This run uses the ASAP7 PDK with modified .lib files. The gates' delay, capacitance and power values were changed, so the results differ from those of the original ASAP7. The other PDK files (.lef, .gds, wire RC) are unchanged.

**config.mk**
```make
export PLATFORM = asap7
export DESIGN_NAME = lsu_mem_stage
export DESIGN_NICKNAME = d
export VERILOG_FILES = /design/src/rtl/lsu_pkg.sv /design/src/rtl/lsu_load_extend.sv /design/src/rtl/lsu_mem_stage.sv
export SDC_FILE = /design/constraint.sdc
export NUM_CORES = 1
export LEC_CHECK = 0
export ABC_AREA = 1
export BUFFER_PORTS_ARGS = -buffer_cell BUFx4_ASAP7_75t_R
export CAP_MARGIN = 20
export CORE_MARGIN = 2
export CORE_UTILIZATION = 50
export CORNER = TC
export DETAILED_ROUTE_END_ITERATION = 6
export PLACE_DENSITY_LB_ADDON = 0.25
export SYNTH_ARGS = -nofsm -noshare
export SYNTH_HDL_FRONTEND = slang
export SYNTH_HIERARCHICAL = 1
export SYNTH_MINIMUM_KEEP_SIZE = 0
export SYNTH_SLANG_ARGS = --single-unit
export TC_NLDM_LIB_FILES = /design/modified/asap7sc7p5t_AO_RVT_TT_nldm_211120.lib /design/modified/asap7sc7p5t_INVBUF_RVT_TT_nldm_220122.lib /design/modified/asap7sc7p5t_OA_RVT_TT_nldm_211120.lib /design/modified/asap7sc7p5t_SIMPLE_RVT_TT_nldm_211120.lib /design/modified/asap7sc7p5t_SEQ_RVT_TT_nldm_220123.lib
```
**constraint.sdc**
```tcl
# times in ps, capacitances in fF
create_clock -name clk -period 910 [get_ports clk]
set_input_delay 273 -clock clk [delete_from_list [all_inputs] [get_ports clk]]
set_output_delay 273 -clock clk [all_outputs]
set_load 2 [all_outputs]
```
**src/rtl/lsu_pkg.sv**
```systemverilog
// Shared constants and helpers for the MEM-stage load/store unit.
package lsu_pkg;

    localparam logic [3:0] BE_NONE = 4'b0000;
    localparam logic [3:0] BE_W    = 4'b1111;
    localparam logic [3:0] BE_BU   = 4'b0001;
    localparam logic [3:0] BE_B    = 4'b1001;
    localparam logic [3:0] BE_HU   = 4'b0011;
    localparam logic [3:0] BE_H    = 4'b1011;

    localparam logic [2:0] F3_B  = 3'b000;
    localparam logic [2:0] F3_H  = 3'b001;
    localparam logic [2:0] F3_W  = 3'b010;
    localparam logic [2:0] F3_BU = 3'b100;
    localparam logic [2:0] F3_HU = 3'b101;

    typedef enum logic [0:0] {
        IDLE  = 1'b0,
        SPLIT = 1'b1
    } lsu_state_e;

    // Stores only ever use the zero-extending encodings; the memory ignores extension on writes.
    function automatic logic [3:0] byteen_for(input logic [2:0] f3, input logic is_store);
        logic [3:0] be;
        be = BE_NONE;
        if (is_store) begin
            case (f3[1:0])
                2'b00:   be = BE_BU;
                2'b01:   be = BE_HU;
                2'b10:   be = BE_W;
                default: be = BE_NONE;
            endcase
        end else begin
            case (f3)
                F3_B:    be = BE_B;
                F3_BU:   be = BE_BU;
                F3_H:    be = BE_H;
                F3_HU:   be = BE_HU;
                F3_W:    be = BE_W;
                default: be = BE_NONE;
            endcase
        end
        return be;
    endfunction

    function automatic logic f3_legal(input logic [2:0] f3, input logic is_store);
        logic ok;
        case (f3)
            F3_B, F3_H, F3_W: ok = 1'b1;
            F3_BU, F3_HU:     ok = !is_store;
            default:          ok = 1'b0;
        endcase
        return ok;
    endfunction

endpackage

```
**src/rtl/lsu_load_extend.sv**
```systemverilog
// Sign/zero extension of bytes assembled by a split load.
module lsu_load_extend
    import lsu_pkg::*;
(
    input  logic [31:0] bytes_i,
    input  logic [2:0]  funct3_i,
    output logic [31:0] data_o
);

    // Select the extension from the captured load size.
    always_comb begin
        data_o = 32'h0000_0000;
        case (funct3_i)
            F3_B:    data_o = {{24{bytes_i[7]}}, bytes_i[7:0]};
            F3_BU:   data_o = {24'h00_0000, bytes_i[7:0]};
            F3_H:    data_o = {{16{bytes_i[15]}}, bytes_i[15:0]};
            F3_HU:   data_o = {16'h0000, bytes_i[15:0]};
            F3_W:    data_o = bytes_i;
            default: data_o = 32'h0000_0000;
        endcase
    end

endmodule

```
**src/rtl/lsu_mem_stage.sv**
```systemverilog
// MEM-stage load/store unit: drives the byte-lane data memory and splits
// misaligned halfword/word accesses into sequential byte accesses.
module lsu_mem_stage
    import lsu_pkg::*;
#(
    parameter bit ALLOW_MISALIGNED = 1'b1
) (
    input  logic        clk,
    input  logic        reset,
    input  logic        mem_read_i,
    input  logic        mem_write_i,
    input  logic [2:0]  funct3_i,
    input  logic [31:0] addr_i,
    input  logic [31:0] wdata_i,
    output logic [31:0] dmem_a_o,
    output logic        dmem_we_o,
    output logic [31:0] dmem_wd_o,
    output logic [3:0]  dmem_byteen_o,
    input  logic [31:0] dmem_rd_i,
    output logic [31:0] load_data_o,
    output logic        stall_o,
    output logic        access_fault_o
);

    lsu_state_e  state_q, state_d;
    logic [1:0]  cnt_q, cnt_d;
    logic [31:0] cap_addr_q, cap_addr_d;
    logic [2:0]  cap_funct3_q, cap_funct3_d;
    logic [31:0] cap_wdata_q, cap_wdata_d;
    logic        cap_store_q, cap_store_d;
    logic [31:0] ld_buf_q, ld_buf_d;

    logic        req_s;
    logic        misaligned_s;
    logic        illegal_s;
    logic        last_s;
    logic [4:0]  lane_s;
    logic [31:0] assembled_s;
    logic [31:0] extended_s;

    // Request classification in IDLE.
    always_comb begin
        req_s        = mem_read_i | mem_write_i;
        misaligned_s = ((funct3_i[1:0] == 2'b01) && addr_i[0]) ||
                       ((funct3_i[1:0] == 2'b10) && (addr_i[1:0] != 2'b00));
        illegal_s    = req_s && ((mem_read_i && mem_write_i) ||
                                 !f3_legal(funct3_i, mem_write_i) ||
                                 (misaligned_s && !ALLOW_MISALIGNED));
    end

    // Merge the byte returning this cycle into the partially captured load.
    always_comb begin
        lane_s      = {cnt_q, 3'b000};
        last_s      = (cap_funct3_q[1:0] == 2'b10) ? (cnt_q == 2'd3) : (cnt_q == 2'd1);
        assembled_s = ld_buf_q;
        assembled_s[lane_s +: 8] = dmem_rd_i[7:0];
    end

    lsu_load_extend u_load_extend (
        .bytes_i  (assembled_s),
        .funct3_i (cap_funct3_q),
        .data_o   (extended_s)
    );

    // Next-state and memory-side outputs; everything is forced low while reset is high.
    always_comb begin
        state_d        = state_q;
        cnt_d          = cnt_q;
        cap_addr_d     = cap_addr_q;
        cap_funct3_d   = cap_funct3_q;
        cap_wdata_d    = cap_wdata_q;
        cap_store_d    = cap_store_q;
        ld_buf_d       = ld_buf_q;
        dmem_a_o       = 32'h0000_0000;
        dmem_we_o      = 1'b0;
        dmem_wd_o      = 32'h0000_0000;
        dmem_byteen_o  = BE_NONE;
        load_data_o    = 32'h0000_0000;
        stall_o        = 1'b0;
        access_fault_o = 1'b0;
        if (reset) begin
            state_d = IDLE;
            cnt_d   = 2'd0;
        end else begin
            case (state_q)
                IDLE: begin
                    dmem_a_o = addr_i;
                    if (illegal_s) begin
                        access_fault_o = 1'b1;
                    end else if (req_s && misaligned_s) begin
                        dmem_byteen_o = BE_BU;
                        dmem_we_o     = mem_write_i;
                        dmem_wd_o     = {24'h00_0000, wdata_i[7:0]};
                        stall_o       = 1'b1;
                        cap_addr_d    = addr_i;
                        cap_funct3_d  = funct3_i;
                        cap_wdata_d   = wdata_i;
                        cap_store_d   = mem_write_i;
                        ld_buf_d      = mem_write_i ? 32'h0000_0000
                                                    : {24'h00_0000, dmem_rd_i[7:0]};
                        cnt_d         = 2'd1;
                        state_d       = SPLIT;
                    end else if (req_s) begin
                        dmem_byteen_o = byteen_for(funct3_i, mem_write_i);
                        dmem_we_o     = mem_write_i;
                        dmem_wd_o     = wdata_i;
                        load_data_o   = mem_read_i ? dmem_rd_i : 32'h0000_0000;
                    end else begin
                        dmem_byteen_o = BE_NONE;
                    end
                end
                SPLIT: begin
                    dmem_a_o      = cap_addr_q + {30'h0000_0000, cnt_q};
                    dmem_byteen_o = BE_BU;
                    dmem_we_o     = cap_store_q;
                    dmem_wd_o     = {24'h00_0000, cap_wdata_q[lane_s +: 8]};
                    if (cap_store_q) begin
                        ld_buf_d = ld_buf_q;
                    end else begin
                        ld_buf_d = assembled_s;
                    end
                    if (last_s) begin
                        state_d     = IDLE;
                        cnt_d       = 2'd0;
                        load_data_o = cap_store_q ? 32'h0000_0000 : extended_s;
                    end else begin
                        stall_o = 1'b1;
                        cnt_d   = cnt_q + 2'd1;
                    end
                end
                default: begin
                    state_d = IDLE;
                    cnt_d   = 2'd0;
                end
            endcase
        end
    end

    // State and captured-request registers.
    always_ff @(posedge clk) begin
        if (reset) begin
            state_q      <= IDLE;
            cnt_q        <= 2'd0;
            cap_addr_q   <= 32'h0000_0000;
            cap_funct3_q <= 3'b000;
            cap_wdata_q  <= 32'h0000_0000;
            cap_store_q  <= 1'b0;
            ld_buf_q     <= 32'h0000_0000;
        end else begin
            state_q      <= state_d;
            cnt_q        <= cnt_d;
            cap_addr_q   <= cap_addr_d;
            cap_funct3_q <= cap_funct3_d;
            cap_wdata_q  <= cap_wdata_d;
            cap_store_q  <= cap_store_d;
            ld_buf_q     <= ld_buf_d;
        end
    end

endmodule
```
**asap7_excerpts/config.mk**
```make
# Excerpt of asap7/config.mk
# A value set with ?= is a default, which the design's own settings replace.
export DONT_USE_CELLS          = *x1p*_ASAP7* *xp*_ASAP7*
export DONT_USE_CELLS          += SDF* ICG*
export MIN_ROUTING_LAYER       ?= M2
export MIN_CLK_ROUTING_LAYER   ?= M4
export MAX_ROUTING_LAYER       ?= M7
```
**asap7_excerpts/tech.lef**
```lef
# Excerpt of asap7/lef/asap7_tech_1x_201209.lef
LAYER M1
  TYPE ROUTING ;
  DIRECTION VERTICAL ;
  PITCH 0.036 ;
  WIDTH 0.018 ;
END M1
LAYER M2
  TYPE ROUTING ;
  DIRECTION HORIZONTAL ;
  WIDTH 0.018 ;
  PITCH 0.045 0.036 ;
END M2
LAYER M3
  TYPE ROUTING ;
  DIRECTION VERTICAL ;
  PITCH 0.036 ;
  WIDTH 0.018 ;
END M3
LAYER M4
  TYPE ROUTING ;
  DIRECTION HORIZONTAL ;
  PITCH 0.048 ;
  WIDTH 0.024 ;
END M4
LAYER M5
  TYPE ROUTING ;
  DIRECTION VERTICAL ;
  PITCH 0.048 ;
  WIDTH 0.024 ;
END M5
LAYER M6
  TYPE ROUTING ;
  DIRECTION HORIZONTAL ;
  PITCH 0.064 ;
  WIDTH 0.032 ;
END M6
LAYER M7
  TYPE ROUTING ;
  DIRECTION VERTICAL ;
  PITCH 0.064 ;
  WIDTH 0.032 ;
  TYPE ROUTING ;
  DIRECTION VERTICAL ;
END M7
# Excerpt of asap7/lef/asap7sc7p5t_28_R_1x_220121a.lef
SITE asap7sc7p5t
  CLASS CORE ;
  SIZE 0.054 BY 0.270 ;
END asap7sc7p5t
```
**asap7_excerpts/setRC.tcl**
```tcl
# Excerpt of asap7/setRC.tcl
# kohm/um and fF/um, for estimates until the routed wires are extracted.
set_layer_rc -layer M2 -resistance 4.62311E-02 -capacitance 1.84542E-01
set_layer_rc -layer M3 -resistance 3.63251E-02 -capacitance 1.53955E-01
set_layer_rc -layer M4 -resistance 2.03083E-02 -capacitance 1.89434E-01
set_layer_rc -layer M5 -resistance 1.93005E-02 -capacitance 1.71593E-01
set_layer_rc -layer M6 -resistance 1.18619E-02 -capacitance 1.76146E-01
set_layer_rc -layer M7 -resistance 1.25311E-02 -capacitance 1.47030E-01
set_wire_rc -signal -resistance 3.23151E-02 -capacitance 1.73323E-01
set_wire_rc -clock -resistance 5.13971E-02 -capacitance 1.44549E-01
```
**asap7_excerpts/modified/cells.lib**
```liberty
/* Modified .lib (not the original ASAP7 values) */
/* Excerpt of the modified library that the flow read. It holds, for a selection of cell families,
   the type with the most instances after synthesis (run 1). Some cells of the worst setup path
   after synthesis (run 1) are included. Delay tables are given for some arcs of that path, cut to
   the rows and columns near its slews and loads. Of an arc's conditions, only those that set its
   delay on the path are kept. The other tables are samples, cut to their first index points. Units
   and nominal conditions, the same in each file, are given once. Other cells, attributes and tables
   are omitted. */
/* /design/modified/asap7sc7p5t_AO_RVT_TT_nldm_211120.lib (modified) */
library (asap7sc7p5t_AO_RVT_TT_nldm_211120) {
  delay_model : table_lookup;
  capacitive_load_unit (1,ff);
  leakage_power_unit : "1pW";
  time_unit : "1ps";
  voltage_unit : "1V";
  input_threshold_pct_fall : 50;
  input_threshold_pct_rise : 50;
  nom_voltage : 0.7;
  output_threshold_pct_fall : 50;
  output_threshold_pct_rise : 50;
  slew_lower_threshold_pct_fall : 10;
  slew_lower_threshold_pct_rise : 10;
  slew_upper_threshold_pct_fall : 90;
  slew_upper_threshold_pct_rise : 90;
  lu_table_template (delay_template_7x7_x1) {
    variable_1 : input_net_transition;
    variable_2 : total_output_net_capacitance;
  }
  cell (AO21x1_ASAP7_75t_R) {
    area : 0.08748;
    pin (Y) {
      direction : output;
      function : "(A1 * A2) + (B)";
      timing () {
        related_pin : "B";
        timing_sense : positive_unate;
        timing_type : combinational;
        when : "(!A1 * A2)";
        cell_fall (delay_template_7x7_x1) {
          index_1 ("5, 10, 20, 40");
          index_2 ("0.72, 1.44");
          values ( \
            "22.891, 26.2473", \
            "24.2642, 27.6209", \
            "27.0791, 30.4135", \
            "31.8359, 35.2826" \
          );
        }
      }
    }
    pin (A1) {
      direction : input;
      capacitance : 0.522663;
    }
    pin (A2) {
      direction : input;
      capacitance : 0.535819;
    }
    pin (B) {
      direction : input;
      capacitance : 0.536493;
    }
  }
  cell (AOI21x1_ASAP7_75t_R) {
    area : 0.11664;
    leakage_power () {
      value : 83.7929;
    }
    pin (Y) {
      direction : output;
      function : "(!A1 * !B) + (!A2 * !B)";
    }
    pin (A1) {
      direction : input;
      capacitance : 1.04577;
    }
    pin (A2) {
      direction : input;
      capacitance : 0.905492;
    }
    pin (B) {
      direction : input;
      capacitance : 1.06631;
    }
  }
}
/* /design/modified/asap7sc7p5t_INVBUF_RVT_TT_nldm_220122.lib (modified) */
library (asap7sc7p5t_INVBUF_RVT_TT_nldm_211120) {
  lu_table_template (delay_template_7x7_x1) {
    variable_1 : input_net_transition;
    variable_2 : total_output_net_capacitance;
  }
  power_lut_template (power_template_7x7_x1) {
    variable_1 : input_transition_time;
    variable_2 : total_output_net_capacitance;
  }
  cell (BUFx2_ASAP7_75t_R) {
    area : 0.0729;
    leakage_power () {
      value : 91.4054;
    }
    pin (Y) {
      direction : output;
      function : "A";
      timing () {
        related_pin : "A";
        timing_sense : positive_unate;
        timing_type : combinational;
        cell_fall (delay_template_7x7_x1) {
          index_1 ("5, 10");
          index_2 ("1.44, 2.88, 5.76");
          values ( \
            "20.5006, 23.8846, 29.7264", \
            "22.3713, 25.7794, 31.6218" \
          );
        }
      }
    }
    pin (A) {
      direction : input;
      capacitance : 0.502222;
    }
  }
  cell (INVx1_ASAP7_75t_R) {
    area : 0.04374;
    leakage_power () {
      value : 33.2532;
    }
    pin (Y) {
      direction : output;
      function : "!A";
      internal_power () {
        related_pin : "A";
        rise_power (power_template_7x7_x1) {
          index_1 ("5, 10");
          index_2 ("0.72, 1.44");
          values ( \
            "0.147107, 0.150956", \
            "0.140647, 0.144278" \
          );
        }
      }
    }
    pin (A) {
      direction : input;
      capacitance : 0.663323;
    }
  }
  cell (INVx2_ASAP7_75t_R) {
    area : 0.05832;
    pin (Y) {
      direction : output;
      function : "!A";
      timing () {
        related_pin : "A";
        timing_sense : negative_unate;
        timing_type : combinational;
        cell_fall (delay_template_7x7_x1) {
          index_1 ("5, 10, 20, 40");
          index_2 ("1.44, 2.88");
          values ( \
            "6.64028, 9.42107", \
            "8.47929, 11.4137", \
            "11.1303, 15.0538", \
            "14.6158, 20.0387" \
          );
        }
      }
    }
    pin (A) {
      direction : input;
      capacitance : 1.27631;
    }
  }
}
/* /design/modified/asap7sc7p5t_OA_RVT_TT_nldm_211120.lib (modified) */
library (asap7sc7p5t_OA_RVT_TT_nldm_211120) {
  lu_table_template (delay_template_7x7_x1) {
    variable_1 : input_net_transition;
    variable_2 : total_output_net_capacitance;
  }
  power_lut_template (power_template_7x7_x1) {
    variable_1 : input_transition_time;
    variable_2 : total_output_net_capacitance;
  }
  cell (OAI21x1_ASAP7_75t_R) {
    area : 0.11664;
    leakage_power () {
      value : 71.4434;
    }
    pin (Y) {
      direction : output;
      function : "(!A1 * !A2) + (!B)";
      timing () {
        related_pin : "A1";
        timing_sense : negative_unate;
        timing_type : combinational;
        cell_rise (delay_template_7x7_x1) {
          index_1 ("20, 40");
          index_2 ("0.72, 1.44");
          values ( \
            "11.8462, 14.2382", \
            "15.3995, 18.5567" \
          );
        }
      }
      internal_power () {
        related_pin : "B";
        when : "(!A1 * A2)";
        rise_power (power_template_7x7_x1) {
          index_1 ("5, 10, 20");
          index_2 ("0.72, 1.44");
          values ( \
            "0.319615, 0.323048", \
            "0.310305, 0.316522", \
            "0.30626, 0.308077" \
          );
        }
      }
    }
    pin (A1) {
      direction : input;
      capacitance : 0.878796;
    }
    pin (A2) {
      direction : input;
      capacitance : 0.752473;
    }
    pin (B) {
      direction : input;
      capacitance : 0.988045;
    }
  }
}
/* /design/modified/asap7sc7p5t_SIMPLE_RVT_TT_nldm_211120.lib (modified) */
library (asap7sc7p5t_SIMPLE_RVT_TT_nldm_211120) {
  lu_table_template (delay_template_7x7_x1) {
    variable_1 : input_net_transition;
    variable_2 : total_output_net_capacitance;
  }
  cell (AND2x2_ASAP7_75t_R) {
    area : 0.08748;
    leakage_power () {
      value : 98.8588;
    }
    pin (Y) {
      direction : output;
      function : "(A * B)";
      timing () {
        related_pin : "A";
        timing_sense : positive_unate;
        timing_type : combinational;
        cell_rise (delay_template_7x7_x1) {
          index_1 ("5, 10, 20");
          index_2 ("1.44, 2.88");
          values ( \
            "16.6784, 19.7538", \
            "17.718, 20.7842", \
            "19.6994, 22.7604" \
          );
        }
      }
    }
    pin (A) {
      direction : input;
      capacitance : 0.449493;
    }
    pin (B) {
      direction : input;
      capacitance : 0.489479;
    }
  }
  cell (FAx1_ASAP7_75t_R) {
    area : 0.20412;
    leakage_power () {
      value : 169.751;
    }
    pin (CON) {
      direction : output;
      function : "(!A * !B) + (!A * !CI) + (!B * !CI)";
      timing () {
        related_pin : "A";
        timing_sense : negative_unate;
        timing_type : combinational;
        cell_rise (delay_template_7x7_x1) {
          index_1 ("5, 10");
          index_2 ("0.72, 1.44, 2.88");
          values ( \
            "18.4578, 23.8724, 34.6422", \
            "19.9953, 25.4615, 36.2182" \
          );
        }
      }
    }
    pin (SN) {
      direction : output;
      function : "(A * B * !CI) + (A * !B * CI) + (!A * B * CI) + (!A * !B * !CI)";
    }
    pin (A) {
      direction : input;
      capacitance : 1.80869;
    }
    pin (B) {
      direction : input;
      capacitance : 1.97674;
    }
    pin (CI) {
      direction : input;
      capacitance : 1.47952;
    }
  }
  cell (NAND2x1_ASAP7_75t_R) {
    area : 0.08748;
    leakage_power () {
      value : 39.2313;
    }
    pin (Y) {
      direction : output;
      function : "(!A) + (!B)";
      timing () {
        related_pin : "A";
        timing_sense : negative_unate;
        timing_type : combinational;
        cell_rise (delay_template_7x7_x1) {
          index_1 ("10, 20");
          index_2 ("1.44, 2.88");
          values ( \
            "13.9417, 19.2429", \
            "17.2541, 22.6211" \
          );
        }
      }
    }
    pin (A) {
      direction : input;
      capacitance : 0.92087;
    }
    pin (B) {
      direction : input;
      capacitance : 0.921008;
    }
  }
  cell (NOR2x1_ASAP7_75t_R) {
    area : 0.08748;
    leakage_power () {
      value : 39.3901;
    }
    pin (Y) {
      direction : output;
      function : "(!A * !B)";
    }
    pin (A) {
      direction : input;
      capacitance : 1.02139;
    }
    pin (B) {
      direction : input;
      capacitance : 1.03752;
    }
  }
  cell (NOR3x1_ASAP7_75t_R) {
    area : 0.16038;
    pin (Y) {
      direction : output;
      function : "(!A * !B * !C)";
      timing () {
        related_pin : "B";
        timing_sense : negative_unate;
        timing_type : combinational;
        cell_fall (delay_template_7x7_x1) {
          index_1 ("10, 20, 40");
          index_2 ("0.72, 1.44");
          values ( \
            "9.95865, 12.0061", \
            "12.6569, 14.8063", \
            "16.8207, 19.5819" \
          );
        }
      }
    }
    pin (A) {
      direction : input;
      capacitance : 1.34216;
    }
    pin (B) {
      direction : input;
      capacitance : 1.30377;
    }
    pin (C) {
      direction : input;
      capacitance : 1.2599;
    }
  }
  cell (OR3x1_ASAP7_75t_R) {
    area : 0.08748;
    leakage_power () {
      value : 50.3811;
    }
    pin (Y) {
      direction : output;
      function : "(A) + (B) + (C)";
      timing () {
        related_pin : "A";
        timing_sense : positive_unate;
        timing_type : combinational;
        cell_rise (delay_template_7x7_x1) {
          index_1 ("5, 10");
          index_2 ("0.72, 1.44");
          values ( \
            "12.2403, 15.0558", \
            "13.782, 16.5921" \
          );
        }
      }
    }
    pin (A) {
      direction : input;
      capacitance : 0.508698;
    }
    pin (B) {
      direction : input;
      capacitance : 0.475633;
    }
    pin (C) {
      direction : input;
      capacitance : 0.475879;
    }
  }
  cell (XOR2x2_ASAP7_75t_R) {
    area : 0.16038;
    leakage_power () {
      value : 212.973;
    }
    pin (Y) {
      direction : output;
      function : "(A * !B) + (!A * B)";
      timing () {
        related_pin : "A";
        timing_sense : positive_unate;
        timing_type : combinational;
        when : "!B";
        cell_rise (delay_template_7x7_x1) {
          index_1 ("5, 10, 20");
          index_2 ("1.44, 2.88");
          values ( \
            "23.0693, 26.9818", \
            "24.2774, 28.1872", \
            "26.5175, 30.409" \
          );
        }
      }
    }
    pin (A) {
      direction : input;
      capacitance : 0.84717;
    }
    pin (B) {
      direction : input;
      capacitance : 0.894269;
    }
  }
}
/* /design/modified/asap7sc7p5t_SEQ_RVT_TT_nldm_220123.lib (modified) */
library (asap7sc7p5t_SEQ_RVT_TT_nldm_220123) {
  lu_table_template (delay_template_7x7) {
    variable_1 : input_net_transition;
    variable_2 : total_output_net_capacitance;
  }
  power_lut_template (passive_power_template_7x1) {
    variable_1 : input_transition_time;
  }
  cell (DFFHQNx1_ASAP7_75t_R) {
    area : 0.2916;
    leakage_power () {
      value : 94.1922;
    }
    pin (QN) {
      direction : output;
      function : "IQN";
      timing () {
        related_pin : "CLK";
        timing_sense : non_unate;
        timing_type : rising_edge;
        cell_rise (delay_template_7x7) {
          index_1 ("5, 10, 20");
          index_2 ("0.72, 1.44");
          values ( \
            "34.6953, 38.3013", \
            "35.9724, 39.5824", \
            "38.3835, 41.9946" \
          );
        }
      }
    }
    pin (CLK) {
      direction : input;
      capacitance : 0.379789;
      internal_power () {
        when : "(!D * !QN)";
        fall_power (passive_power_template_7x1) {
          index_1 ("5, 10, 20");
          values ( \
            "0.573837, 0.570405, 0.564506" \
          );
        }
      }
    }
    pin (D) {
      direction : input;
      capacitance : 0.447058;
    }
    ff (IQN,IQNN) {
      clocked_on : "CLK";
      next_state : "!D";
    }
  }
}
```
(results with the modified .lib)
* Yosys cells after proc, flatten, opt, wreduce, memory -nomap -nowiden
Index checks and enable logic that the tools add are counted.
** Word-level totals
- Register bits :: 103
- Latch bits :: 0
- Memory bits (writable) :: 0
- Bits in read-only memories :: 0
- Input bits :: 103
- Output and inout bits :: 103
- Word-level logic and storage cells :: 99
- Memories :: 0
** Cells by class
- $add $sub $neg :: 3
- Multiply operators :: 0
- Div/mod/pow operators :: 0
- $lt $le $gt $ge :: 0
- Eq/ne operators :: 16
- Shift-type cells :: 3
- Mux-type cells :: 49
- Bitwise operators :: 3
- Reductions and logical operators :: 18
** Operators by type and width (count)
- 2-to-1 mux 32 bit :: 15
- case mux 32 bit (2 select lines) :: 4
- case mux 32 bit (5 select lines) :: 1
- adder 32 x 2 -> 32 bit :: 1
- bitwise mux 32 bit :: 1
- variable shift 8 x 7 -> 32 bit (first input constant) :: 1
- indexed part select 32 x 6 -> 8 bit :: 1
- indexed part select 8 x 7 -> 32 bit :: 1
- 2-to-1 mux 4 bit :: 5
- case mux 4 bit (5 select lines) :: 1
- equality test 3 bit (second input constant) :: 4
- 2-to-1 mux 1 bit :: 12
- case mux 4 bit (3 select lines) :: 1
- 2-to-1 mux 8 bit :: 1
- case mux 4 bit (2 select lines) :: 1
- negator 5 -> 7 bit :: 1
- equality test 2 bit (second input constant) :: 3
- equality test 3 x 1 -> 1 bit (second input constant) :: 2
- equality test 3 x 2 -> 1 bit (second input constant) :: 2
- zero test 3 bit :: 2
- 2-to-1 mux 2 bit :: 3
- inequality test 2 bit (second input constant) :: 3
- case mux 1 bit (2 select lines) :: 3
- AND reduction 3 bit :: 2
- 13 further kinds :: 21

* Logic depth before layout (Yosys ltp)
Gate-level depths: netlist (run 1).
- Depth in word-level cells :: 9
- Mapped depth :: 15
- Mapped depth without buffers :: 12

* Hierarchy
The synthesis (run 1) kept the hierarchy.
** By module, submodules not included
- lsu_mem_stage :: instances 1, cells each 1271, area each 133.830 µm², seq. area each 30.035 µm²
- lsu_load_extend :: instances 1, cells each 89, area each 8.019 µm², seq. area each 0.000 µm²

* Worst setup path before layout (run 1)
Ideal clock, no wire load.
- Path kind :: input to output
- Start :: input port dmem_rd_i[7]
- End :: output port load_data_o[16]
- Arrival :: 495.5 ps
- Required time :: 637.0 ps
- Path slack :: 141.5 ps
- Cell stages on the path :: 13
- Buffers on the path :: 2
- Cells stage by stage :: INVx1 > NOR2x1 > AO21x1 > BUFx2 > NAND2x1 > OAI22x1 > BUFx6f > OAI21x1 > INVx2 > INVx1 > NOR3x1 > OAI21x1 > INVx1
** Between the ends
- Word-level cells in the longest chain between the ends :: 7
** RTL lines
- start: declaration :: RTL line lsu_mem_stage.sv:19 : input logic [31:0] dmem_rd_i,
- indexed part select 8 x 7 -> 32 bit :: RTL line lsu_mem_stage.sv:56 : assembled_s[lane_s +: 8] = dmem_rd_i[7:0];
- bitwise mux 32 bit :: RTL line lsu_mem_stage.sv:56
- named net assembled_s[7] :: RTL line lsu_mem_stage.sv:38 : logic [31:0] assembled_s;
- case mux 32 bit (5 select lines) :: RTL line lsu_load_extend.sv:13 : case (funct3_i)
- named net extended_s[16] :: RTL line lsu_mem_stage.sv:39 : logic [31:0] extended_s;
- 2-to-1 mux 32 bit :: RTL line lsu_mem_stage.sv:125 : load_data_o = cap_store_q ? 32'h0000_0000 : extended_s;
- 2-to-1 mux 32 bit :: RTL line lsu_mem_stage.sv:122 : if (last_s) begin
- case mux 32 bit (2 select lines) :: RTL line lsu_mem_stage.sv:85 : case (state_q)
- 2-to-1 mux 32 bit :: RTL line lsu_mem_stage.sv:81 : if (reset) begin
- end: declaration :: RTL line lsu_mem_stage.sv:20 : output logic [31:0] load_data_o,
The timed path passes the listed nets, and every way through them passes these cells.

* Worst setup path in the final report (run 1)
- Start :: input port dmem_rd_i[7]
- End :: output port load_data_o[26]
** Between the ends
- Word-level cells in the longest chain between the ends :: 7
** RTL lines (RTL line)
- indexed part select 8 x 7 -> 32 bit :: lsu_mem_stage.sv:56
- bitwise mux 32 bit :: lsu_mem_stage.sv:56
- case mux 32 bit (5 select lines) :: lsu_load_extend.sv:13
- named net extended_s[26] :: lsu_mem_stage.sv:39
- 2-to-1 mux 32 bit :: lsu_mem_stage.sv:125
- 2-to-1 mux 32 bit :: lsu_mem_stage.sv:122
- case mux 32 bit (2 select lines) :: lsu_mem_stage.sv:85
- 2-to-1 mux 32 bit :: lsu_mem_stage.sv:81
The timed path passes the listed nets, and every way through them passes these cells.

* Use of the excerpt's cells after synthesis (run 1)
** Cells by type
- INVx1 :: count 301, area of all instances 13.166 µm²
- OAI21x1 :: count 186, area of all instances 21.695 µm²
- NOR2x1 :: count 149, area of all instances 13.035 µm²
- DFFHQNx1 :: count 103, area of all instances 30.035 µm²
- AOI21x1 :: count 100, area of all instances 11.664 µm²
- NAND2x1 :: count 95, area of all instances 8.311 µm²
- BUFx2 :: count 91, area of all instances 6.634 µm²
- AO21x1 :: count 74, area of all instances 6.474 µm²
- NOR3x1 :: count 65, area of all instances 10.425 µm²
- AND2x2 :: count 57, area of all instances 4.986 µm²
- INVx2 :: count 16, area of all instances 0.933 µm²
- OR3x1 :: count 13, area of all instances 1.137 µm²
- XOR2x2 :: count 10, area of all instances 1.604 µm²
- FAx1 :: count 1, area of all instances 0.204 µm²
- types not in the excerpt (16) :: count 99, area of all instances 11.547 µm²
- all cells :: count 1360, area of all instances 141.849 µm²

* Cell delays on the worst setup path before layout (run 1)
Ideal clock, no wire load.
** Start of the path
- Path kind :: input to output
- Input arrival :: 273.0 ps
** Arcs
- INVx1 :: arc A to Y, transitions fall to rise, input slew 0.0 ps, load capacitance 3.68 fF, arc delay 19.7 ps, arrival at the output 292.7 ps
- NOR2x1 :: arc A to Y, transitions rise to fall, input slew 39.8 ps, load capacitance 0.54 fF, arc delay 14.0 ps, arrival at the output 306.7 ps
- AO21x1 :: arc B to Y, transitions fall to fall, input slew 13.5 ps, load capacitance 0.50 fF, arc delay 24.2 ps, arrival at the output 331.0 ps
- BUFx2 :: arc A to Y, transitions fall to fall, input slew 9.4 ps, load capacitance 2.25 fF, arc delay 24.1 ps, arrival at the output 355.0 ps
- NAND2x1 :: arc A to Y, transitions fall to rise, input slew 13.6 ps, load capacitance 1.46 fF, arc delay 15.2 ps, arrival at the output 370.3 ps
- OAI22x1 :: arc A2 to Y, transitions rise to fall, input slew 18.8 ps, load capacitance 5.65 fF, arc delay 21.8 ps, arrival at the output 392.0 ps
- BUFx6f :: arc A to Y, transitions fall to fall, input slew 35.2 ps, load capacitance 7.52 fF, arc delay 32.6 ps, arrival at the output 424.6 ps
- OAI21x1 :: arc A2 to Y, transitions fall to rise, input slew 15.6 ps, load capacitance 1.28 fF, arc delay 12.1 ps, arrival at the output 436.7 ps
- INVx2 :: arc A to Y, transitions rise to fall, input slew 15.6 ps, load capacitance 0.66 fF, arc delay 8.1 ps, arrival at the output 444.8 ps
- INVx1 :: arc A to Y, transitions fall to rise, input slew 7.5 ps, load capacitance 1.25 fF, arc delay 11.5 ps, arrival at the output 456.3 ps
- NOR3x1 :: arc B to Y, transitions rise to fall, input slew 15.8 ps, load capacitance 0.87 fF, arc delay 12.0 ps, arrival at the output 468.3 ps
- OAI21x1 :: arc A1 to Y, transitions fall to rise, input slew 22.2 ps, load capacitance 0.66 fF, arc delay 12.0 ps, arrival at the output 480.3 ps
- INVx1 :: arc A to Y, transitions rise to fall, input slew 13.5 ps, load capacitance 2.00 fF, arc delay 15.2 ps, arrival at the output 495.5 ps
** End of the path
- Arrival :: 495.5 ps
- Required time :: 637.0 ps
- Path slack :: 141.5 ps

(results with the modified .lib)
==> results of run 1 <==
## synthesized netlist by cell type
library cell | n | area (um2)
INVx1 | 301 | 13.2
AO21x1 | 74 | 6.47
NOR2x2 | 2 | 0.292
AOI21x1 | 100 | 11.7
BUFx2 | 91 | 6.63
NAND3x1 | 8 | 1.28
AND4x1 | 3 | 0.306
OR2x2 | 1 | 0.0875
INVx2 | 16 | 0.933
NAND2x1 | 95 | 8.31
OAI21x1 | 186 | 21.7
OA22x2 | 8 | 1.17
OA211x2 | 4 | 0.467
BUFx4f | 5 | 0.583
FAx1 | 1 | 0.204
XOR2x2 | 10 | 1.60
AND2x2 | 57 | 4.99
BUFx12f | 1 | 0.262
AND3x1 | 21 | 1.84
OR3x1 | 13 | 1.14
AOI22x1 | 8 | 1.17
OA21x2 | 7 | 0.714
OAI22x1 | 2 | 0.292
NOR2x1 | 149 | 13.0
BUFx6f | 4 | 0.583
NOR3x1 | 65 | 10.4
BUFx3 | 20 | 1.75
XNOR2x2 | 2 | 0.321
NAND2x2 | 3 | 0.437
DFFHQNx1 | 103 | 30.0
## final cells by class
class / count / area share
multi-input cells: 819 / 0.549
flip-flops and latches: 103 / 0.188
repair buffers: 218 / 0.140
inverters: 317 / 0.0883
well taps: 122 / 0.0222
clock buffers: 11 / 0.0112
clock inverters: 5 / 0.00246
## layer usage
metal / track usage / up-vias / part of all wire
M1: - / 4383 / -
M2: 0.191 / 5317 / 0.39
M3: 0.166 / 490 / 0.46
M4: 0.0368 / 107 / 0.11
M5: 0.0225 / 0 / 0.037
M6: 0 / 0 / 0
M7: 0 / - / 0
## sequential cells by signal (all words and copies together), names as in the netlist
name,flops
cap_wdata_q,32
ld_buf_q,32
state_q,1
cap_funct3_q,3
cnt_q,2
cap_store_q,1
cap_addr_q,32
## path summary, 6_finish.rpt
path	startpoint	slack, ps	end	cells past startpoint
max reg2reg	state_q	413	cap_wdata_q[7]	8
max	dmem_rd_i[7]	83	load_data_o[26]	13
min reg2reg	ld_buf_q[22]	54	ld_buf_q[22]	3
min	ld_buf_q[22]	54	ld_buf_q[22]	3
## metrics by stage
step                cells   util  setup slack [ps]
finish               1595  0.581              82.7
global route         1595  0.581              67.0
CTS                  1595  0.581              83.6
detailed placement   1579  0.573              83.8
global placement     1579  0.573              86.8
floorplan            1360      -               141
## worst reg2reg max path, delay by kind of cell, from the launching register on
| family | cells | stage delay (ps) |
|---|---|---|
| AOI/OAI and AO/OA | 2 | 91 |
| buffers and inverters | 4 | 298 |
| DFF | 1 | 49 |
| and+or+nand+nor | 2 | 47 |
## cell families after synthesis
group                      count (synthesis)  synth area share
adders and majority gates                  1           0.00144
buffers and inverters                    438             0.169
AOI/OAI and AO/OA                        389             0.308
DFF                                      103             0.212
and+or+nand+nor                          417             0.297
xor gates and xnor gates                  12            0.0136
## power groups by stage
stage / Combinational (mW) / Sequential [mW] / Clock (mW)
final: 0.165 / 0.162 / 0.0830
after global routing: 0.174 / 0.162 / 0.0880
after CTS: 0.166 / 0.162 / 0.0843
after detailed placement: 0.166 / 0.168 / 0
after global placement: 0.164 / 0.168 / 0
after floorplan: 0.141 / 0.166 / 0
==> flow_summary_export.csv, run 1 <==
group,metric,value,unit
drt,drc,0,
drt,firstDrtPassIters,4,
sta,holdWs,54.2,ps
yosys,ys_ff_latch,103,
die,start_util,0.514,
sta,rsz0062_at_grt,"false",
sta,finalCritPeriodShare,0.909,
sta,fin_tns_setup,0,ps
power_and_ir_drop,sequentialPowerShare,0.395,
sta,drv_slew,0,
min_path,hold_path.class,"register to register",
setup_path,start_kind,"input port",
clock_tree,cts_setup_buffers,0,
drt,ant_nets,0,
layout,fill_cells,1609,
power_and_ir_drop,powerDensity,2550,nW/um2
drt,vias,10300,
power_and_ir_drop,p_int,0.260,mW
yosys,avgSynthCellArea,0.104,um2
clock_tree,cts.sinks,103,
clock_tree,clkLatencyLatePin,74,ps
setup_path,cp_max_fo,16,
power_and_ir_drop,power,0.409,mW
drt,wl_per_cell,1.93,um
layout,multi_input_area,87.9,um2
sta,period_needed,827,ps
clock_tree,cts_buffers,9,
status,status,"completed",
setup_path,crit_path_end_kind,"output port",
global_routing,grt_max_degree,95,
drt,m2_length,1190,um
place,io_buffer_count,205,
drt,drtIter0Drc,162,
yosys,syn_nets,1464,
setup_path,crit_family,"buffers and inverters",
setup_path,crit_chain,"BUFx4 -> INVx1 -> NOR2x1 -> AO21x1 -> NAND2x1 -> OAI22x1 -> OAI21x1 -> INVx2 -> INVx1 -> NOR3x1 -> OAI21x1 -> INVx1 -> BUFx4",
place,hpwl,2420,um
power_and_ir_drop,p_switching,0.149,mW
clock_tree,cts_root_buf,"BUFx4",
clock_tree,h-tree-depth,3,
sta,finalSetupViolations,0,
yosys,syn-instance-count,1360,
power_and_ir_drop,peakVddDrop,0.892,mV
sta,worst_pin_slew,228,ps
job,maxCapViolations,0,
layout,synthToLayoutAreaGrowth,12.9,%
setup_path,cpPeakStageDelay,39,ps
setup_path,slowest_stage,"OAI22x1",
setup_path,critical_path_class,"input port to output port",
power_and_ir_drop,p_leak,79.6,nW
drt,vias_per_cell,6.46,
setup_path,crit_buf_inv,6,
yosys,synth_warnings,33,
global_routing,track_usage,0.0854,
drt,dr_wl_m4,346,um
layout,layout_common_cells,"INVx1, BUFx4, OAI21x1, NOR2x1, DFFHQNx1",
die,core_area,276,um2
global_routing,grt_overflow,0,
yosys,yosysSeqAreaShare,0.212,
sta,slew_headroom,0.287,
power_and_ir_drop,p_clk_frac,0.203,
clock_tree,hold_buffers,0,
global_routing,grt_pass1_wl,4900,um
die,io_pins,206,
power_and_ir_drop,p_sw_frac,0.365,
die,rows,61,
power_and_ir_drop,p_comb_frac,0.402,
sta,max_freq,1210,MHz
setup_path,crit_top_cell,"INVx1",
clock_tree,cts_tree,"built",
die,dieArea,434,um2
layout,register_area,30.0,um2
layout,final_layout_size_suffix_gt1_frac,0.234,
layout,stdcell_area,160,um2
sta,skew,4.19,ps
die,die_x,20.8,um
yosys,synthesis.area,142,um2
place,gp_congestion,0.552,
die,fp.dieH,20.8,um
clock_tree,post_cts_resized,0,
yosys,yosysUniqueCellTypes,30,
sta,hold_violations,0,
setup_path,cp.arrival,554,ps
clock_tree,clk_path_buf_depth,2,
setup_path,crit_required,637,ps
layout,nets,1572,
clock_tree,clk_pin_slew,32,ps
global_routing,grt_pass1_vias,9695,
layout,final_common_cell,"INVx1",
drt,wl,3070,um
drt,wl_m3,1420,um
layout,diodes,0,
place,postPlaceCellArea,158,um2
Power figures use the tool's default switching activity.
==> inputs of run 2 (changes only) <==
==> constraint.sdc (replaced) <==
# times in ps, capacitances in fF
create_clock -name clk -period 910 [get_ports clk]
set_input_delay 182 -clock clk [delete_from_list [all_inputs] [get_ports clk]]
set_output_delay 182 -clock clk [all_outputs]
set_load 2 [all_outputs]
(results with the modified .lib)
==> run 2 against run 1 <==
Global-route usage increased by 0.11 points. Highest routed layer unchanged. Combinational power about the same. Routed wire length increased by 1.1%. First-iteration DRC count decreased by 27%. Flip-flop and latch count stayed put. Non-clock buffer count unchanged. Register-to-register slack worse by 44 ps. Fmax is 17% higher. Sequential share of layout area about the same. Critical path type is now register to output port. Clock skew is 0.63 ps higher.
==> flow_summary_export.csv, run 2 (synthesis results as in run 1) <==
group,metric,value,unit
sta,skew,4.82,ps
global_routing,grt_pass1_wl,4940,um
layout,final_layout_size_suffix_gt1_frac,0.234,
sta,holdWs,53.5,ps
setup_path,critical_path_class,"register to output port",
global_routing,m3_usage,0.169,
layout,reg_top3,"cap_addr_q x32, cap_wdata_q x32, ld_buf_q x32",
die,fp.dieH,20.8,um
layout,nets,1572,
setup_path,cp_max_fo,25,
global_routing,track_usage,0.0865,
place,hpwl,2450,um
global_routing,use_m2,0.189,
sta,worst_pin_slew,243,ps
layout,fin_cells,1595,
clock_tree,clkLatencyLatePin,75,ps
sta,max_freq,1410,MHz
layout,layout_common_cells,"INVx1, BUFx4, OAI21x1, NOR2x1, DFFHQNx1",
die,dieArea,434,um2
sta,slew_headroom,0.242,
power_and_ir_drop,p_leak,79.9,nW
clock_tree,cts_setup_buffers,0,
sta,period_needed,707,ps
clock_tree,hold_buffers,0,
power_and_ir_drop,powerDensity,2620,nW/um2
global_routing,grt_overflow,0,
drt,vias_per_cell,6.47,
clock_tree,post_cts_resized,0,
min_path,hold_path.class,"register to register",
sta,rsz0062_at_grt,"false",
clock_tree,cts.sinks,103,
sta,hold_violations,0,
die,core_area,276,um2
drt,ant_nets,0,
clock_tree,cts_buffers,9,
clock_tree,clk_pin_slew,35,ps
global_routing,grt_pass1_vias,9707,
layout,final_common_cell,"INVx1",
drt,vias,10300,
clock_tree,cts_tree,"built",
place,gp_congestion,0.561,
place,io_buffer_count,205,
global_routing,grt_max_degree,78,
die,rows,61,
die,die_x,20.8,um
drt,firstDrtPassIters,4,
drt,drc,0,
layout,synthToLayoutAreaGrowth,13.1,%
clock_tree,cts_root_buf,"BUFx4",
clock_tree,h-tree-depth,3,
setup_path,reg2reg_slack,369,ps
sta,finalCritPeriodShare,0.777,
sta,finalSetupViolations,0,
setup_path,crit_required,728,ps
die,io_pins,206,
setup_path,ff2ff_path_depth,8,
clock_tree,clk_path_buf_depth,2,
sta,fin_tns_setup,0,ps
layout,diodes,0,
global_routing,grt_use_m4,0.0420,
status,status,"completed",
drt,wl_per_cell,1.95,um
global_routing,busiest_layer,"M2",
setup_path,cp.arrival,525,ps
job,maxCapViolations,0,
min_path,whs_path_depth,3,
setup_path,crit_path_end_kind,"output port",
drt,wl,3110,um
die,start_util,0.514,
sta,drv_slew,0,
drt,drtIter0Drc,118,
place,post-place-cells,1579,
power_and_ir_drop,peakVddDrop,0.847,mV
setup_path,start_kind,"register",
run 2: per-stage QoR:
stage	area, um2	utilization	worst slack [ps]	power (mW)
5_1_grt	160	0.582	170	0.437
3_5_place_dp	158	0.572	218	0.334
3_3_place_gp	158	0.572	229	0.332
4_1_cts	160	0.582	194	0.424
2_1_floorplan	142	-	323	0.307
6_report	160	0.582	203	0.421
run 2: final timing paths:
kind / start / end
min reg2reg: ld_buf_q[12] / ld_buf_q[12]
max reg2reg: state_q / cap_wdata_q[24]
max: cnt_q[0] / load_data_o[31]
min: ld_buf_q[12] / ld_buf_q[12]
run 2: area by class of cell:
type                            count  area, um2
Tap cell                          122       3.56
Clock buffer                       12       2.23
Sequential cell                   103       30.0
Inverter                          317       14.1
Clock inverter                      4      0.379
Timing Repair Buffer              218       22.2
Fill cell                        1595        115
Multi-Input combinational cell    819       87.9
run 2: routing by layer:
layer / vias to the layer above / routed length [um]
M1: 4383 / -
M2: 5349 / 1180
M3: 487 / 1440
M4: 105 / 366
M5: 0 / 114
M6: 0 / 0
M7: - / 0
run 2: critical path, cell delays in order (launching register included):
cell	delay, ps
DFFHQNx1	81
INVx2	33
NAND2x1	94
AO21x1	56
NAND2x1	13
OAI22x1	52
OAI21x1	16
INVx1	16
NAND2x1	9
OR3x1	31
OAI21x1	9
BUFx4	36
run 2: report_power, final:
group | leakage (nW) | internal [mW] | switching (mW)
combinational | 68.0 | 0.0677 | 0.0970
sequential | 9.42 | 0.153 | 0.00891
clock | 2.46 | 0.0494 | 0.0453
==> inputs of run 3 (changes only) <==
Clock period 910 ps to 710 ps, I/O delays scaled along.
(results with the modified .lib)
==> run 3 against run 2 <==
Routed wire length hardly changed. Combinational power is 28% higher. Power rose by 22%. Sequential power grew 28%. Flip-flop and latch count did not move. Register-to-register slack lost 110 ps. Critical path depth did not move. Setup slack got worse by 120 ps. First-iteration DRC count rose by 75%. Largest cell class unchanged. Design area down 0.31%. Clock power is 0.6% lower. Highest routed layer unchanged. Final cell count is 0.13% higher.
==> flow_summary_export.csv, run 3 (synthesis results as in run 1) <==
group,metric,value,unit
drt,vias,10300,
setup_path,crit_end,"load_data_o[31]",
die,start_util,0.514,
drt,firstDrtPassIters,4,
drt,drtIter0Drc,206,
setup_path,critical_path_class,"register to output port",
layout,register_area,30.0,um2
clock_tree,clk_pin_slew,32,ps
setup_path,rr_startpoint,"state_q",
job,maxCapViolations,0,
sta,hold_violations,0,
drt,wl,3110,um
power_and_ir_drop,p_leak,79.3,nW
global_routing,grt_overflow,0,
sta,rsz0062_at_grt,"false",
die,core_area,276,um2
clock_tree,cts_buffers,9,
global_routing,grt_pass1_vias,9641,
place,place_ws,119,ps
setup_path,ff2ff_path_depth,7,
setup_path,cp.arrival,484,ps
place,io_buffer_count,205,
place,hpwl,2400,um
global_routing,grt_pass1_wl,4890,um
setup_path,start_kind,"register",
power_and_ir_drop,powerDensity,3210,nW/um2
setup_path,r2r-end,"ld_buf_q[20]",
die,dieArea,434,um2
sta,period_needed,626,ps
min_path,hold_path.class,"register to register",
clock_tree,cts_setup_buffers,0,
layout,layout_common_cells,"INVx1, BUFx4, OAI21x1, NOR2x1, DFFHQNx1",
die,io_pins,206,
sta,fin_tns_setup,0,ps
clock_tree,cts_root_buf,"BUFx4",
layout,reg_top3,"cap_addr_q x32, cap_wdata_q x32, ld_buf_q x32",
layout,synthToLayoutAreaGrowth,12.7,%
sta,skew,4.83,ps
layout,diodes,0,
drt,drc,0,
power_and_ir_drop,peakVddDrop,1.15,mV
clock_tree,cts.sinks,103,
die,fp.dieH,20.8,um
layout,nets,1574,
sta,drv_slew,0,
min_path,hold_start,"ld_buf_q[3]",
clock_tree,clk_path_buf_depth,2,
clock_tree,cts_tree,"built",
global_routing,grt_max_degree,94,
clock_tree,clkLatencyLatePin,74,ps
layout,utilization,0.580,
clock_tree,hold_buffers,0,
min_path,whs_path_depth,3,
layout,final_layout_size_suffix_gt1_frac,0.235,
sta,worst_pin_slew,236,ps
global_routing,track_usage,0.0853,
status,status,"completed",
setup_path,crit_path_end_kind,"output port",
die,rows,61,
setup_path,reg2reg_slack,264,ps
place,gp_congestion,0.551,
layout,fill_cells,1597,
sta,max_freq,1600,MHz
setup_path,cp_max_fo,16,
drt,ant_nets,0,
layout,final_common_cell,"INVx1",
setup_path,startpoint,"cnt_q[0]",
setup_path,crit_required,568,ps
sta,slew_headroom,0.261,
sta,timing.final.ws_setup,83.9,ps
drt,vias_per_cell,6.47,
clock_tree,post_cts_resized,0,
clock_tree,h-tree-depth,3,
drt,wl_per_cell,1.95,um
layout,multi_input_area,87.9,um2
sta,finalSetupViolations,0,
die,die_x,20.8,um
sta,finalCritPeriodShare,0.882,
## run 3: changes by cell type in the layout (fill, tap and decap cells not counted), sizes merged
cell | previous run | this run
INV | 321 | 323
## run 3: worst max-delay path: stages, from the launching register on
cell and delay, ps:
DFFHQNx1 81, INVx2 33, NAND2x1 56, AO21x1 47, NAND2x1 13, OAI22x1 53
OAI21x1 16, INVx1 16, NAND2x1 9, OR3x1 31, OAI21x1 9, BUFx4 37
## run 3: per-layer routing
layer | wire (um) | track usage
M2 | 1250 | 0.195
M3 | 1420 | 0.165
M4 | 317 | 0.0355
M5 | 118 | 0.0209
M6 | 0 | 0
M7 | 0 | 0
## run 3: worst min path at each step
stage,endpoint,slack [ps]
detailed placement,ld_buf_q[15],55
global placement,ld_buf_q[14],55
floorplan,cap_wdata_q[10],53
global route,cap_wdata_q[15],57
CTS,ld_buf_q[15],55
finish,ld_buf_q[3],55
## run 3: metrics by stage
step                      instances  hold slack, ps  area [um2]  total power [mW]
final                          1597            54.7         160             0.513
after global routing           1597            56.8         160             0.533
after CTS                      1597            54.8         160             0.517
after detailed placement       1581            55.3         158             0.428
after global placement         1581            54.6         158             0.426
after floorplan                1360            53.0         142             0.393
## run 3: area by class of cell
type                            instances  area share
Multi-Input combinational cell        819       0.550
Sequential cell                       103       0.188
Timing Repair Buffer                  220       0.140
Inverter                              317      0.0884
Tap cell                              122      0.0222
Clock buffer                           10     0.00848
Clock inverter                          6     0.00292
## run 3: where the power goes
group | internal [mW] | switching [mW]
Clock | 0.0383 | 0.0558
Sequential | 0.196 | 0.0114
Combinational | 0.0869 | 0.125
